### config.mk
export PLATFORM = asap7
export DESIGN_NAME = vga_stream_capture
export DESIGN_NICKNAME = d
export VERILOG_FILES = /design/src/rtl/vga_stream_capture.sv
export SDC_FILE = /design/constraint.sdc
export NUM_CORES = 1
export LEC_CHECK = 0
export ABC_CLOCK_PERIOD_IN_PS = 1340
export BUFFER_PORTS_ARGS = -buffer_cell BUFx3_ASAP7_75t_R
export CORE_UTILIZATION = 60
export CORNER = WC
export CTS_BUF_LIST = BUFx16f_ASAP7_75t_R
export DETAILED_ROUTE_END_ITERATION = 8
export GPL_TIMING_DRIVEN = 0
export HOLD_SLACK_MARGIN = 12.0
export PLACE_DENSITY = 0.88
export REMOVE_ABC_BUFFERS = 1
export SLEW_MARGIN = 20
export SYNTH_ARGS = -nofsm -noshare
export SYNTH_HDL_FRONTEND = slang
export SYNTH_SLANG_ARGS = --single-unit
### constraint.sdc
# times in ps, capacitances in fF
create_clock -name iVGA_CLK -period 1340 [get_ports iVGA_CLK]
set_clock_uncertainty 10 [all_clocks]
set_input_delay 134 -clock iVGA_CLK [delete_from_list [all_inputs] [get_ports iVGA_CLK]]
set_output_delay 134 -clock iVGA_CLK [all_outputs]
set_load 5 [all_outputs]
### src/rtl/vga_stream_capture.sv
// vga_stream_capture
//   Receive side of the VGA pixel stream. Rebuilds row/col from BLANK_n and VS,
//   checks line length and lines per frame, and writes one rectangular window
//   of one locked frame into a pixel RAM write port.
//
// Ports
//   iVGA_CLK, iRST_n          pixel clock, asynchronous active-low reset
//   iHS, iVS, iBLANK_n, iRGB  incoming stream (syncs active low, RGB valid when BLANK_n=1)
//   iCAP_REQ                  capture request, sampled every cycle
//   iERR_CLR                  clears the sticky error flags
//   oROW, oCOL, oPIX_VALID    decoded in-range active pixel
//   oFRAME_START              1-cycle pulse on every VS falling edge
//   oLOCKED                   two consecutive good frames seen
//   oERR_LINE_LEN/CNT         sticky timing errors
//   oWR_EN/ADDR/DATA          pixel RAM write port
//   oCAP_BUSY, oCAP_DONE      capture pending/in progress, window complete pulse
//
// state    | meaning
// ---------+-----------------------------------------------------
// S_SEARCH | after reset, waiting for the first VS fall
// S_VBLANK | VS seen, waiting for the first active line
// S_ACTIVE | inside an active line
// S_HBLANK | between active lines

module vga_stream_capture #(
  parameter int H_ACTIVE = 640,
  parameter int V_ACTIVE = 480,
  parameter int WIN_X    = 120,
  parameter int WIN_Y    = 40,
  parameter int WIN_W    = 400,
  parameter int WIN_H    = 400
) (
  input  logic        iVGA_CLK,
  input  logic        iRST_n,
  input  logic        iHS,
  input  logic        iVS,
  input  logic        iBLANK_n,
  input  logic [23:0] iRGB,
  input  logic        iCAP_REQ,
  input  logic        iERR_CLR,
  output logic [8:0]  oROW,
  output logic [9:0]  oCOL,
  output logic        oPIX_VALID,
  output logic        oFRAME_START,
  output logic        oLOCKED,
  output logic        oERR_LINE_LEN,
  output logic        oERR_LINE_CNT,
  output logic        oWR_EN,
  output logic [18:0] oWR_ADDR,
  output logic [23:0] oWR_DATA,
  output logic        oCAP_BUSY,
  output logic        oCAP_DONE
);

  // Counters run one past the active size so over-long lines/frames are still flagged.
  localparam logic [10:0] H_ACT = 11'(H_ACTIVE);
  localparam logic [10:0] H_SAT = 11'(H_ACTIVE + 1);
  localparam logic [9:0]  V_ACT = 10'(V_ACTIVE);
  localparam logic [9:0]  V_SAT = 10'(V_ACTIVE + 1);
  localparam logic [10:0] X_LO  = 11'(WIN_X);
  localparam logic [10:0] X_HI  = 11'(WIN_X + WIN_W - 1);
  localparam logic [9:0]  Y_LO  = 10'(WIN_Y);
  localparam logic [9:0]  Y_HI  = 10'(WIN_Y + WIN_H - 1);

  typedef enum logic [1:0] {S_SEARCH, S_VBLANK, S_ACTIVE, S_HBLANK} state_t;

  state_t      state, state_nxt;
  logic        vs_q, vs_d, blank_q, blank_d;
  logic [23:0] rgb_q;
  logic [10:0] col_cnt, pix_col;
  logic [9:0]  row_cnt;
  logic        frame_bad, good_one;
  logic        cap_pend, cap_act, cap_last;
  logic [18:0] wr_addr_cnt;

  logic vs_fall, bl_rise, bl_fall;
  logic pix_act, pix_ok, in_win, wr_now;
  logic line_end, len_err, frame_end, frame_good, cnt_err, locked_nxt;

  // Line boundaries come from BLANK_n alone, so HS carries no extra information here.
  logic unused_hs;
  assign unused_hs = iHS;

  assign vs_fall   = vs_d & ~vs_q;
  assign bl_rise   = blank_q & ~blank_d;
  assign bl_fall   = blank_d & ~blank_q;
  assign oCAP_BUSY = cap_pend | cap_act;

  always_ff @(posedge iVGA_CLK or negedge iRST_n) begin
    if (!iRST_n) begin
      vs_q    <= 1'b1;
      vs_d    <= 1'b1;
      blank_q <= 1'b0;
      blank_d <= 1'b0;
      rgb_q   <= '0;
    end else begin
      vs_q    <= iVS;
      vs_d    <= vs_q;
      blank_q <= iBLANK_n;
      blank_d <= blank_q;
      rgb_q   <= iRGB;
    end
  end

  // FSM: state register
  always_ff @(posedge iVGA_CLK or negedge iRST_n) begin
    if (!iRST_n) state <= S_SEARCH;
    else         state <= state_nxt;
  end

  // FSM: next state
  always_comb begin
    state_nxt = state;
    if (vs_fall) begin
      state_nxt = S_VBLANK;
    end else begin
      case (state)
        S_VBLANK: if (bl_rise) state_nxt = S_ACTIVE;
        S_ACTIVE: if (bl_fall) state_nxt = S_HBLANK;
        S_HBLANK: if (bl_rise) state_nxt = S_ACTIVE;
        default:  ;
      endcase
    end
  end

  // FSM: decoded strobes
  always_comb begin
    // The first pixel of a line arrives together with the BLANK_n rise.
    pix_col    = bl_rise ? 11'd0 : col_cnt;
    pix_act    = (state != S_SEARCH) && blank_q;
    pix_ok     = pix_act && (pix_col < H_ACT) && (row_cnt < V_ACT);
    in_win     = pix_ok && (row_cnt >= Y_LO) && (row_cnt <= Y_HI) &&
                 (pix_col >= X_LO) && (pix_col <= X_HI);
    wr_now     = cap_act && in_win;
    line_end   = (state == S_ACTIVE) && bl_fall;
    len_err    = line_end && (col_cnt != H_ACT);
    frame_end  = vs_fall && (state != S_SEARCH);
    frame_good = !frame_bad && (row_cnt == V_ACT);
    cnt_err    = frame_end && (row_cnt != V_ACT);
    locked_nxt = oLOCKED;
    if (len_err)        locked_nxt = 1'b0;
    else if (frame_end) locked_nxt = frame_good && good_one;
  end

  always_ff @(posedge iVGA_CLK or negedge iRST_n) begin
    if (!iRST_n) begin
      col_cnt       <= '0;
      row_cnt       <= '0;
      frame_bad     <= 1'b0;
      good_one      <= 1'b0;
      oLOCKED       <= 1'b0;
      oERR_LINE_LEN <= 1'b0;
      oERR_LINE_CNT <= 1'b0;
      oFRAME_START  <= 1'b0;
      oPIX_VALID    <= 1'b0;
      oROW          <= '0;
      oCOL          <= '0;
    end else begin
      if (pix_act) col_cnt <= (pix_col == H_SAT) ? H_SAT : pix_col + 11'd1;

      if (vs_fall)                           row_cnt <= '0;
      else if (line_end && row_cnt != V_SAT) row_cnt <= row_cnt + 10'd1;

      if (vs_fall)      frame_bad <= 1'b0;
      else if (len_err) frame_bad <= 1'b1;

      if (vs_fall)      good_one <= frame_end && frame_good && !len_err;
      else if (len_err) good_one <= 1'b0;

      oLOCKED       <= locked_nxt;
      oERR_LINE_LEN <= len_err | (oERR_LINE_LEN & ~iERR_CLR);
      oERR_LINE_CNT <= cnt_err | (oERR_LINE_CNT & ~iERR_CLR);
      oFRAME_START  <= vs_fall;
      oPIX_VALID    <= pix_ok;
      if (pix_ok) begin
        oROW <= row_cnt[8:0];
        oCOL <= pix_col[9:0];
      end
    end
  end

  always_ff @(posedge iVGA_CLK or negedge iRST_n) begin
    if (!iRST_n) begin
      cap_pend    <= 1'b0;
      cap_act     <= 1'b0;
      cap_last    <= 1'b0;
      oCAP_DONE   <= 1'b0;
      wr_addr_cnt <= '0;
      oWR_EN      <= 1'b0;
      oWR_ADDR    <= '0;
      oWR_DATA    <= '0;
    end else begin
      oCAP_DONE <= 1'b0;
      cap_last  <= wr_now && (row_cnt == Y_HI) && (pix_col == X_HI);
      oWR_EN    <= wr_now;
      if (wr_now) begin
        oWR_ADDR    <= wr_addr_cnt;
        oWR_DATA    <= rgb_q;
        wr_addr_cnt <= wr_addr_cnt + 19'd1;
      end
      // Busy stays high through the last write and drops with the done pulse.
      if (cap_last) begin
        cap_act   <= 1'b0;
        oCAP_DONE <= 1'b1;
      end else if (vs_fall && oCAP_BUSY) begin
        // Locked at this frame boundary: capture the frame that starts now.
        if (locked_nxt) begin
          cap_act     <= 1'b1;
          cap_pend    <= 1'b0;
          wr_addr_cnt <= '0;
        end else begin
          cap_act  <= 1'b0;
          cap_pend <= 1'b1;
        end
      end else if (cap_act && !locked_nxt) begin
        cap_act  <= 1'b0;
        cap_pend <= 1'b1;
      end else if (iCAP_REQ && !oCAP_BUSY) begin
        cap_pend <= 1'b1;
      end
    end
  end

endmodule

# Word level (Yosys, flattened, before mapping)
# Cells that the tools add are included.
# classes
mux,27
eq_ne,12
bitwise_logic,13
add_sub_neg,3
reduce_logical,35
magnitude_cmp,6
# op_table
op,count
$mux 19,4
$eq 11x10->1 const B,2
$logic_and 1x1->1,22
$mux 11,2
$eq 10x9->1 const B,2
$mux 10,2
$ne 10x9->1 const B,2
$add 19x1->19 const B,1
$mux 1,15
$add 11x1->11 const B,1
$ge 11x7->1 const B,1
$le 11x10->1 const B,1
$lt 11x10->1 const B,1
$ne 11x10->1 const B,1
$add 10x1->10 const B,1
$ge 10x6->1 const B,1
$le 10x9->1 const B,1
$lt 10x9->1 const B,1
$reduce_bool 3->1,3
$mux 2,3
$reduce_bool 2->1,3
$and 1x1->1,5
$not 1->1,5
$eq 2x2->1 const B,2
9 further kinds,14
# totals
elab_cells,121
reg_bits,144
out_inout_bits,70

# Depth between registers and ports, before layout
# Gate-level depths: netlist (run 1).
# logic_depth
ltp_word,15
depth_mapped,9

# Worst setup path after synthesis (run 1)
# No wires, ideal clock.
# synth_timing
path_type,register to register
startpoint,register col_cnt[3]
endpoint,register oWR_DATA[10]
path_stages_with_launch,9
arrival_ps,474.0
path_buffers,2
path_slack_ps,821.3
synth_period_minus_slack_ps,518.7
t_required_ps,1295.4
path_cell_list,DFFASRHQNx1 > OR3x1 > AO211x2 > AO221x1 > OR3x2 > INVx3 > BUFx6f > BUFx6f > OA21x2
# synth_between
elab_chain_cells,9
# synth_lines
item,line,text
start: declaration,70,"logic [10:0] col_cnt, pix_col;"
start signal: assignment,159,if (pix_act) col_cnt <= (pix_col == H_SAT) ? H_SAT : pix_col + 11'd1;
$mux 11 *,129,pix_col = bl_rise ? 11'd0 : col_cnt;
$lt 11x10->1,131,pix_ok = pix_act && (pix_col < H_ACT) && (row_cnt < V_ACT);
$logic_and 1x1->1 (2 in a row),131,
$logic_and 1x1->1 (3 in a row),132,in_win = pix_ok && (row_cnt >= Y_LO) && (row_cnt <= Y_HI) &&
$logic_and 1x1->1 *,133,(pix_col >= X_LO) && (pix_col <= X_HI);
$logic_and 1x1->1 *,134,wr_now = cap_act && in_win;
end signal: assignment,198,oWR_DATA <= rgb_q;
end: declaration,50,"output logic [23:0] oWR_DATA,"
# Every way passes the cells marked *; elsewhere a longest branch is shown, timed or not.
# A chain may end at the register's enable or synchronous reset.

# Worst setup path in the final report (run 1)
# layout_timing
startpoint,register blank_d
endpoint,register oWR_DATA[4]
# layout_between
elab_chain_cells,11
# layout_lines
item,line,text
start: declaration,68,"logic vs_q, vs_d, blank_q, blank_d;"
start signal: assignment,100,blank_d <= blank_q;
$not 1->1 *,85,assign bl_rise = blank_q & ~blank_d;
$and 1x1->1 *,85,
$mux 11 *,129,
$lt 11x10->1,131,
$logic_and 1x1->1 (2 in a row),131,
$logic_and 1x1->1 (3 in a row),132,
$logic_and 1x1->1 *,133,
$logic_and 1x1->1 *,134,
# Marked as above.

==> results.yml, run 1 <==
run_status:
  outcome: "completed"
clock_tree:
  clkLatencyLatePin_ps: 88
  hold_buffers: 0
  path_clk_slew_ps: 17
  tritoncts: "built"
  cts_setup_buffers: 0
  cts.path.max_buffers: 2
  cts_htree_levels: 4
  cts-buffers-inserted: 17
  cts_root_buffer: "BUFx16f"
  cts_resized: 0
  clock_sinks: 144
routing:
  vias_per_cell: 6.59
  drtIter0Drc: 213
  dr_total_vias: 6132
  wl_per_cell_um: 1.75
  first_pass_iters: 3
  wl_um: 1630
  drc: 0
  ant_nets: 0
power:
  internal-power_mw: 0.154
  pwr-share-seq_pct: 34.4
  p_clk_share_pct: 52.1
  switching_power_mw: 0.0680
  p_comb_share_pct: 13.4
  ir_drop_mv: 0.802
  leakagePower_nw: 1340
  powerDensity_mw_per_mm2: 1900
  switching_share_pct: 30.4
flow_run:
  drv_cap: 0
setup_path:
  critical_path.startpoint_type: "register"
  reg2regPathDepth: 7
  path_class: "reg -> reg"
  rr_startpoint: "blank_d"
  r2r_end: "oWR_DATA[4]"
  cp_data_arrival_time_ps: 775
  reg2reg_slack_ps: 606
  path_max_fanout: 34
  worstPathRequired_ps: 1380
  setup.worst_path.end_class: "register"
placed_design:
  hpwlAfterDp_um: 1170
  place_area_um2: 111
  port_buffers: 99
  gp_congestion: 0.553
min_path:
  hold_depth: 1
  min_path_type: "in -> reg"
  holdPathEnd: "rgb_q[9]"
  hp-start: "iRGB[9]"
timing:
  max_freq_mhz: 1360
  finalHoldViolCount: 0
  grt_setup_unrepaired: "false"
  fin_crit_ps: 734
  fin_crit_sh_pct: 54.8
  setup_violations: 0
  setup_tns_ps: 0
  worst_slew_pin_slew_ps: 231
  relSlewSlack_pct: 27.9
  slew_violations: 0
floorplanning:
  core_area_um2: 156
  io_pins: 101
  die_area_um2: 212
  die_width_um: 14.6
  die_height_um: 14.6
  initial_utilization_pct: 60.9
  std_cell_rows: 46
global_routing:
  grt_pass1_wl_um: 2690
  grt_pass1_vias: 5696
  grt-ovfl-total: 0
  grt_max_degree: 54
  track_usage_pct: 9.67
cells_and_area:
  drive_above_1_share_pct: 28.4
  fin_nets: 856
  nFillCells: 744
  area_delta_synth_final_pct: 24.1
  stdcell_area_um2: 118
  n_antenna_cell: 0
logic_synthesis:
  synth_area_um2: 94.7
  post-synth-top-area-cell: "DFFASRHQNx1"
  synth_seq_cells: 144
  ys_seq_area_share_pct: 57.6
  synth_area_per_cell_um2: 0.159
  synth.top_cells.by_area: "DFFASRHQNx1 (58%), OA21x2 (6.0%), NAND2x1 (5.9%)"
  synth_top_area_share_pct: 57.6
  ys_types: 38
  synthCells: 594
  yosysWarnings: 1
cell usage in the layout, fill, tap and decap left out, types with 4 or more instances in the layout:
| master | instances |
|---|---|
| INVx1 | 90 |
| OR5x1 | 4 |
| OA21x2 | 56 |
| NOR2x1 | 5 |
| OA211x2 | 8 |
| XOR2x2 | 6 |
| BUFx16f | 19 |
| BUFx3 | 98 |
| AND3x1 | 19 |
| AO21x1 | 20 |
| AND4x1 | 4 |
| INVx2 | 5 |
| OAI21x1 | 31 |
| TIEHIx1 | 144 |
| NAND2x1 | 64 |
| XNOR2x2 | 7 |
| OR3x1 | 34 |
| AOI21x1 | 9 |
| OR4x1 | 14 |
| INVx4 | 6 |
| AND5x1 | 4 |
| OR2x2 | 8 |
| DFFASRHQNx1 | 144 |
| AND2x2 | 12 |
sequential cells by signal (all words and copies together) (netlist names), 2 cells and up:
register     cells
wr_addr_cnt     19
row_cnt         10
oWR_DATA        24
oCOL            10
rgb_q           24
col_cnt         11
oROW             9
state            2
oWR_ADDR        19
cells by family after synthesis:
group,share of synthesized area (%)
AOI/OAI and AO/OA,15.6
xor gates and xnor gates,2.20
buffers and inverters,7.54
DFF,57.6
other,0.0462
and+or+nand+nor,16.9
how the worst max path moves through the flow:
stage	start	endpoint	slack, ps	cells past startpoint
floorplan	blank_d	wr_addr_cnt[0]	571	7
global placement	blank_d	wr_addr_cnt[0]	497	7
detailed placement	blank_d	oWR_DATA[16]	620	8
CTS	blank_d	oWR_DATA[16]	613	8
global route	blank_d	oWR_DATA[16]	589	8
finish	blank_d	oWR_DATA[4]	606	7
layer usage:
| layer | vias up | wire (µm) | track usage, % |
|---|---|---|---|
| M4 | 71 | 153 | 2.67 |
| M7 | - | 0 | 0 |
| M2 | 3414 | 553 | 21.5 |
| M6 | 0 | 0 | 0 |
| M1 | 2262 | - | - |
| M3 | 385 | 865 | 20.1 |
| M5 | 0 | 57 | 3.31 |
Yosys cell counts (all sizes together):
| library cell | n |
|---|---|
| OA21 | 56 |
| OR3 | 35 |
| OR4 | 14 |
| AND2 | 12 |
| AOI22 | 2 |
| OAI21 | 31 |
| AND4 | 4 |
| INV | 92 |
| XNOR2 | 7 |
| OR5 | 4 |
| AOI211 | 1 |
| OA211 | 8 |
| OAI22 | 2 |
| NOR2 | 5 |
| AO221 | 2 |
| DFFASRHQN | 144 |
| BUF | 34 |
| AO21 | 21 |
| AOI21 | 9 |
| TIEHI | 1 |
| AND3 | 20 |
| XOR2 | 6 |
| AND5 | 4 |
| NAND3 | 2 |
| OR2 | 8 |
| AO211 | 1 |
| NAND2 | 64 |
| AO32 | 2 |
| AO22 | 1 |
| NOR3 | 2 |
metrics by stage:
| step | hold slack, ps | utilization (%) | std cells | power (mW) | worst slack, ps |
|---|---|---|---|---|---|
| after global routing | 33.2 | 75.5 | 930 | 0.230 | 589 |
| final | 35.3 | 75.5 | 930 | 0.223 | 606 |
| after detailed placement | 72.3 | 71.3 | 898 | 0.108 | 620 |
| after CTS | 40.6 | 75.5 | 930 | 0.224 | 613 |
| after floorplan | 67.6 | - | 703 | 0.0970 | 571 |
| after global placement | 72.0 | 70.2 | 894 | 0.107 | 497 |
layout make-up:
class	instances	area, µm²	share of cell area, %
Sequential cell	144	54.6	46.5
Clock inverter	15	1.18	1.00
Tap cell	92	2.68	2.28
Inverter	92	4.11	3.50
Multi-Input combinational cell	323	32.9	28.0
Tie cell	144	6.30	5.36
Timing Repair Buffer	103	10.3	8.73
Clock buffer	17	5.45	4.64
power by group through the flow:
stage	Combinational, mW	Sequential, mW	Clock, mW
final	0.0301	0.0769	0.117
after CTS	0.0300	0.0769	0.117
after global routing	0.0315	0.0773	0.121
after floorplan	0.0198	0.0772	0
after global placement	0.0287	0.0779	0
after detailed placement	0.0299	0.0780	0
critical path, stage by stage, from the launching register on:
cell and delay, ps:
DFFASRHQNx1 163, OA21x2 64, OA211x2 49, OAI21x1 77, OR3x2 139, INVx5 81, BUFx16f 62, OA21x2 41
Note: power is estimated with default switching activity, not from simulation.
==> run 2, diff against run 1 <==
ABC_CLOCK_PERIOD_IN_PS = 595   (was 1340)
CORE_UTILIZATION = 52   (was 60)
PLACE_DENSITY = 0.82   (was 0.88)
clock period = 595 ps   (was 1340 ps; I/O delays follow)
==> results.yml, run 2 (synthesis gave the netlist of run 1 again) <==
clock_tree:
  cts-buffers-inserted: 17
  path_clk_slew_ps: 17
  cts_htree_levels: 4
  clock_sinks: 144
  cts_root_buffer: "BUFx16f"
  tritoncts: "built"
  cts.path.max_buffers: 2
  clkLatencyLatePin_ps: 84
floorplanning:
  core_area_um2: 178
  io_pins: 101
  std_cell_rows: 49
  die_width_um: 15.5
  initial_utilization_pct: 53.2
  die_area_um2: 240
  die_height_um: 15.5
timing:
  max_freq_mhz: 1720
  slew_violations: 0
  finalHoldViolCount: 0
  relSlewSlack_pct: 37.2
  fin_crit_sh_pct: 97.8
  setup_violations: 0
  fin_crit_ps: 582
  setup_tns_ps: 0
  worst_slew_pin_slew_ps: 201
routing:
  drc: 0
  wl_per_cell_um: 1.67
  wl_um: 1700
  dr_total_vias: 6383
  first_pass_iters: 3
  drtIter0Drc: 188
  vias_per_cell: 6.26
  ant_nets: 0
min_path:
  min_path_type: "in -> reg"
setup_path:
  reg2reg_slack_ps: 13
  cp_data_arrival_time_ps: 615
  reg2regPathDepth: 8
  worstPathRequired_ps: 629
  endpoint: "wr_addr_cnt[7]"
  rr_startpoint: "blank_d"
  path_max_fanout: 10
  critPathLaunch: "blank_d"
  path_class: "reg -> reg"
  critical_path.startpoint_type: "register"
  r2r_end: "wr_addr_cnt[7]"
  setup.worst_path.end_class: "register"
placed_design:
  port_buffers: 99
  hpwlAfterDp_um: 1130
  gp_congestion: 0.538
  dp.cells: 904
power:
  leakagePower_nw: 1440
  powerDensity_mw_per_mm2: 4080
  ir_drop_mv: 2.44
global_routing:
  use_m4_pct: 2.56
  grt_max_degree: 56
  use_m3_pct: 18.4
  m2_usage_pct: 19.9
  busiest_layer: "M2"
  grt_pass1_vias: 5936
  grt-ovfl-total: 0
  track_usage_pct: 8.82
  grt_pass1_wl_um: 2790
cells_and_area:
  fin_nets: 940
  mostFrequentLayoutCells: "DFFASRHQNx1 (144), TIEHIx1 (144), BUFx3 (102)"
  drive_above_1_share_pct: 35.2
  top_regs: "oWR_DATA: 24 flops, rgb_q: 24 flops"
  final_cell_count_no_fill: 1020
  area_delta_synth_final_pct: 31.3
  fin_util_pct: 69.9
  n_antenna_cell: 0
flow_run:
  drv_cap: 0
run_status:
  outcome: "completed"
run 2: cell count changes in the layout (fill, tap and decap cells not counted), sizes merged:
cell,previous run,this run
OR3,35,36
CKINVDC,0,1
BUF,120,202
run 2: cell type report:
type,instances,area [µm²]
clock buffers,17,5.45
clock inverters,15,1.37
fillers,862,53.5
inverters,92,4.16
multi-input cells,324,33.2
flip-flops and latches,144,54.6
well taps,98,2.86
tie cells,144,6.30
repair buffers,185,16.4
repair inverters,1,0.0875
run 2: per-layer routing:
layer / wire [µm] / up-vias / share of wire, %
M6: 0 / 0 / 0
M7: 0 / - / 0
M5: 47 / 0 / 2.8
M1: - / 2431 / -
M4: 173 / 60 / 10
M2: 606 / 3508 / 36
M3: 872 / 384 / 51
run 2: power breakdown:
| group | internal, mW | total, mW | switching [mW] | leakage, nW |
|---|---|---|---|---|
| Clock | 0.161 | 0.261 | 0.101 | 138 |
| Combinational | 0.0312 | 0.0755 | 0.0434 | 1010 |
| Sequential | 0.160 | 0.171 | 0.0110 | 290 |
| Total | 0.352 | 0.508 | 0.155 | 1440 |
run 2: how the worst min path moves through the flow:
stage / from / end / depth (start not counted)
floorplan: iRST_n / vs_d / 0
global placement: iRGB[23] / rgb_q[23] / 1
detailed placement: iBLANK_n / blank_q / 1
CTS: iRGB[6] / rgb_q[6] / 3
global route: iRGB[15] / rgb_q[15] / 3
finish: iRGB[15] / rgb_q[15] / 3
run 2: timing repair:
| action | 4_1_cts | 5_1_grt |
|---|---|---|
| cloned | 2 | 0 |
| setup buffers | 15 | 10 |
| pin swaps | 1 | 1 |
| setup endpoints to repair | 70 | 20 |
| hold buffers | 57 | 0 |
| hold endpoints to repair | 71 | 0 |
run 2: worst max-delay path: stages (launching register included):
cell         delay (ps)
DFFASRHQNx1          91
BUFx3                43
BUFx3                33
AO211x2              43
AO221x2              72
OR3x4                91
BUFx2                65
OR4x1                73
AOI21x1              20
run 2: metrics by stage:
| step | cell area, µm² | setup WS [ps] | power (mW) | hold WS, ps |
|---|---|---|---|---|
| floorplan | 97.9 | -174 | 0.217 | 6.66 |
| global placement | 109 | -261 | 0.239 | 54.1 |
| detailed placement | 111 | -157 | 0.241 | 54.2 |
| CTS | 124 | 4.45 | 0.511 | 12.6 |
| global route | 124 | -0.947 | 0.523 | 14.6 |
| finish | 124 | 13.2 | 0.508 | 17.7 |
==> run 3, diff against run 2 <==
MAX_ROUTING_LAYER = M5   (was unset)
PLACE_DENSITY = 0.81   (was 0.82)
RECOVER_POWER = 100   (was unset)
==> results.yml, run 3 (synthesis gave the netlist of run 1 again) <==
global_routing:
  busiest_layer: "M2"
  grt_pass1_wl_um: 2930
  use_m4_pct: 2.69
  use_m3_pct: 19.1
  m2_usage_pct: 20.7
  grt_pass1_vias: 6174
  grt_max_degree: 60
  grt-ovfl-total: 0
  track_usage_pct: 12.0
timing:
  relSlewSlack_pct: -23.9
  grt_setup_unrepaired: "false"
  setup_tns_ps: 0
  setup_violations: 0
  worst_slew_pin_slew_ps: 397
  fin_crit_sh_pct: 97.4
  max_freq_mhz: 1730
  finalHoldViolCount: 0
  slew_violations: 115
  fin_crit_ps: 580
setup_path:
  critical_path.startpoint_type: "register"
  crit_buf_inv: 2
  endpoint: "wr_addr_cnt[7]"
  worstPathCellList: "INVx3, AO32x1, AO221x2, OR3x4, BUFx3, OR4x1, AOI21x1"
  r2r_end: "wr_addr_cnt[7]"
  cp_data_arrival_time_ps: 612
  slowest_stage: "DFFASRHQNx1"
  path_class: "reg -> reg"
  slowest_delay_ps: 113
  setup.worst_path.end_class: "register"
  path_delay_family: "simple AND/OR/NAND/NOR gates"
  rr_startpoint: "blank_q"
  critPathLaunch: "blank_q"
  reg2regPathDepth: 7
  path_max_fanout: 10
  cp.depth: 7
  reg2reg_slack_ps: 15
  worstPathRequired_ps: 628
min_path:
  hp-start: "iVS"
  min_path_type: "in -> reg"
routing:
  wl_per_cell_um: 1.74
  vias_per_cell: 6.37
  drc: 0
  first_pass_iters: 4
  ant_nets: 0
  dr_total_vias: 6405
  wl_um: 1750
  drtIter0Drc: 194
power:
  switching_power_mw: 0.154
  ir_drop_mv: 1.96
  switching_share_pct: 30.7
  internal-power_mw: 0.348
  powerDensity_mw_per_mm2: 4170
  leakagePower_nw: 1310
  pwr-share-seq_pct: 34.1
  p_clk_share_pct: 51.9
  p_comb_share_pct: 14.0
placed_design:
  gp_congestion: 0.573
  port_buffers: 99
  hpwlAfterDp_um: 1200
  place_area_um2: 111
floorplanning:
  die_width_um: 15.5
  die_area_um2: 240
  initial_utilization_pct: 53.2
  die_height_um: 15.5
  std_cell_rows: 49
  io_pins: 101
  core_area_um2: 178
clock_tree:
  clkLatencyLatePin_ps: 82
  cts.path.max_buffers: 2
  cts-buffers-inserted: 17
  path_clk_slew_ps: 16
  clock_sinks: 144
  cts_root_buffer: "BUFx16f"
  cts_htree_levels: 4
  tritoncts: "built"
flow_run:
  drv_cap: 0
cells_and_area:
  area_delta_synth_final_pct: 27.6
  fin_util_pct: 67.9
  top_regs: "oWR_DATA: 24 flops, rgb_q: 24 flops"
  mostFrequentLayoutCells: "BUFx2 (166), DFFASRHQNx1 (144), TIEHIx1 (144)"
  fin_nets: 926
  nFillCells: 897
  drive_above_1_share_pct: 33.9
  stdcell_area_um2: 121
  layout_commonest_cell: "BUFx2"
  n_antenna_cell: 0
run_status:
  outcome: "finished with violations"
  violations: "max-slew violations"
run 3: how the worst min path moves through the flow:
stage	endpoint	slack [ps]	cells past startpoint
3_5_place_dp	vs_q	54	1
6_report	vs_q	22	3
4_1_cts	vs_q	17	3
3_3_place_gp	blank_q	54	1
5_1_grt	vs_q	19	3
2_1_floorplan	vs_d	7	0
run 3: power groups by stage:
stage	combinational [mW]	clock (mW)	sequential (mW)
finish	0.0703	0.261	0.172
global route	0.0742	0.272	0.173
CTS	0.0749	0.264	0.172
detailed placement	0.0664	0	0.175
global placement	0.0638	0	0.175
floorplan	0.0439	0	0.173
run 3: timing repair:
action | 4_1_cts | 5_1_grt
setup endpoints to repair | 70 | 19
gates resized for setup | 6 | 6
hold buffers | 57 | 0
pin swaps | 1 | 0
endpoints found under the hold margin | 61 | 0
gates cloned | 1 | 0
setup buffers | 12 | 1
run 3: final cells by class:
class	instances	area (µm²)	area share, %
Tap cell	98	2.86	2.37
Multi-Input combinational cell	324	33.1	27.4
Tie cell	144	6.30	5.21
Timing Repair Buffer	172	12.9	10.7
Inverter	92	4.43	3.67
Clock buffer	17	5.45	4.51
Sequential cell	144	54.6	45.2
Clock inverter	15	1.18	0.978
run 3: layer usage:
metal | vias to the layer above | wire, µm
M1 | 2404 | -
M5 | 0 | 55
M4 | 68 | 144
M2 | 3578 | 617
M3 | 355 | 930
M6 | 0 | 0
M7 | - | 0
run 3: through the flow:
step	hold WS (ps)	total power, mW	std cells	worst slack [ps]
after floorplan	6.66	0.217	703	-174
after global placement	54.1	0.239	900	-253
after detailed placement	54.2	0.242	904	-161
after CTS	17.4	0.511	1005	8.23
after global routing	18.9	0.519	1006	1.25
final	22.0	0.503	1006	15.4
run 3: worst min-delay path: stages:
cell   delay, ps
BUFx2         23
BUFx2         26
BUFx2         26
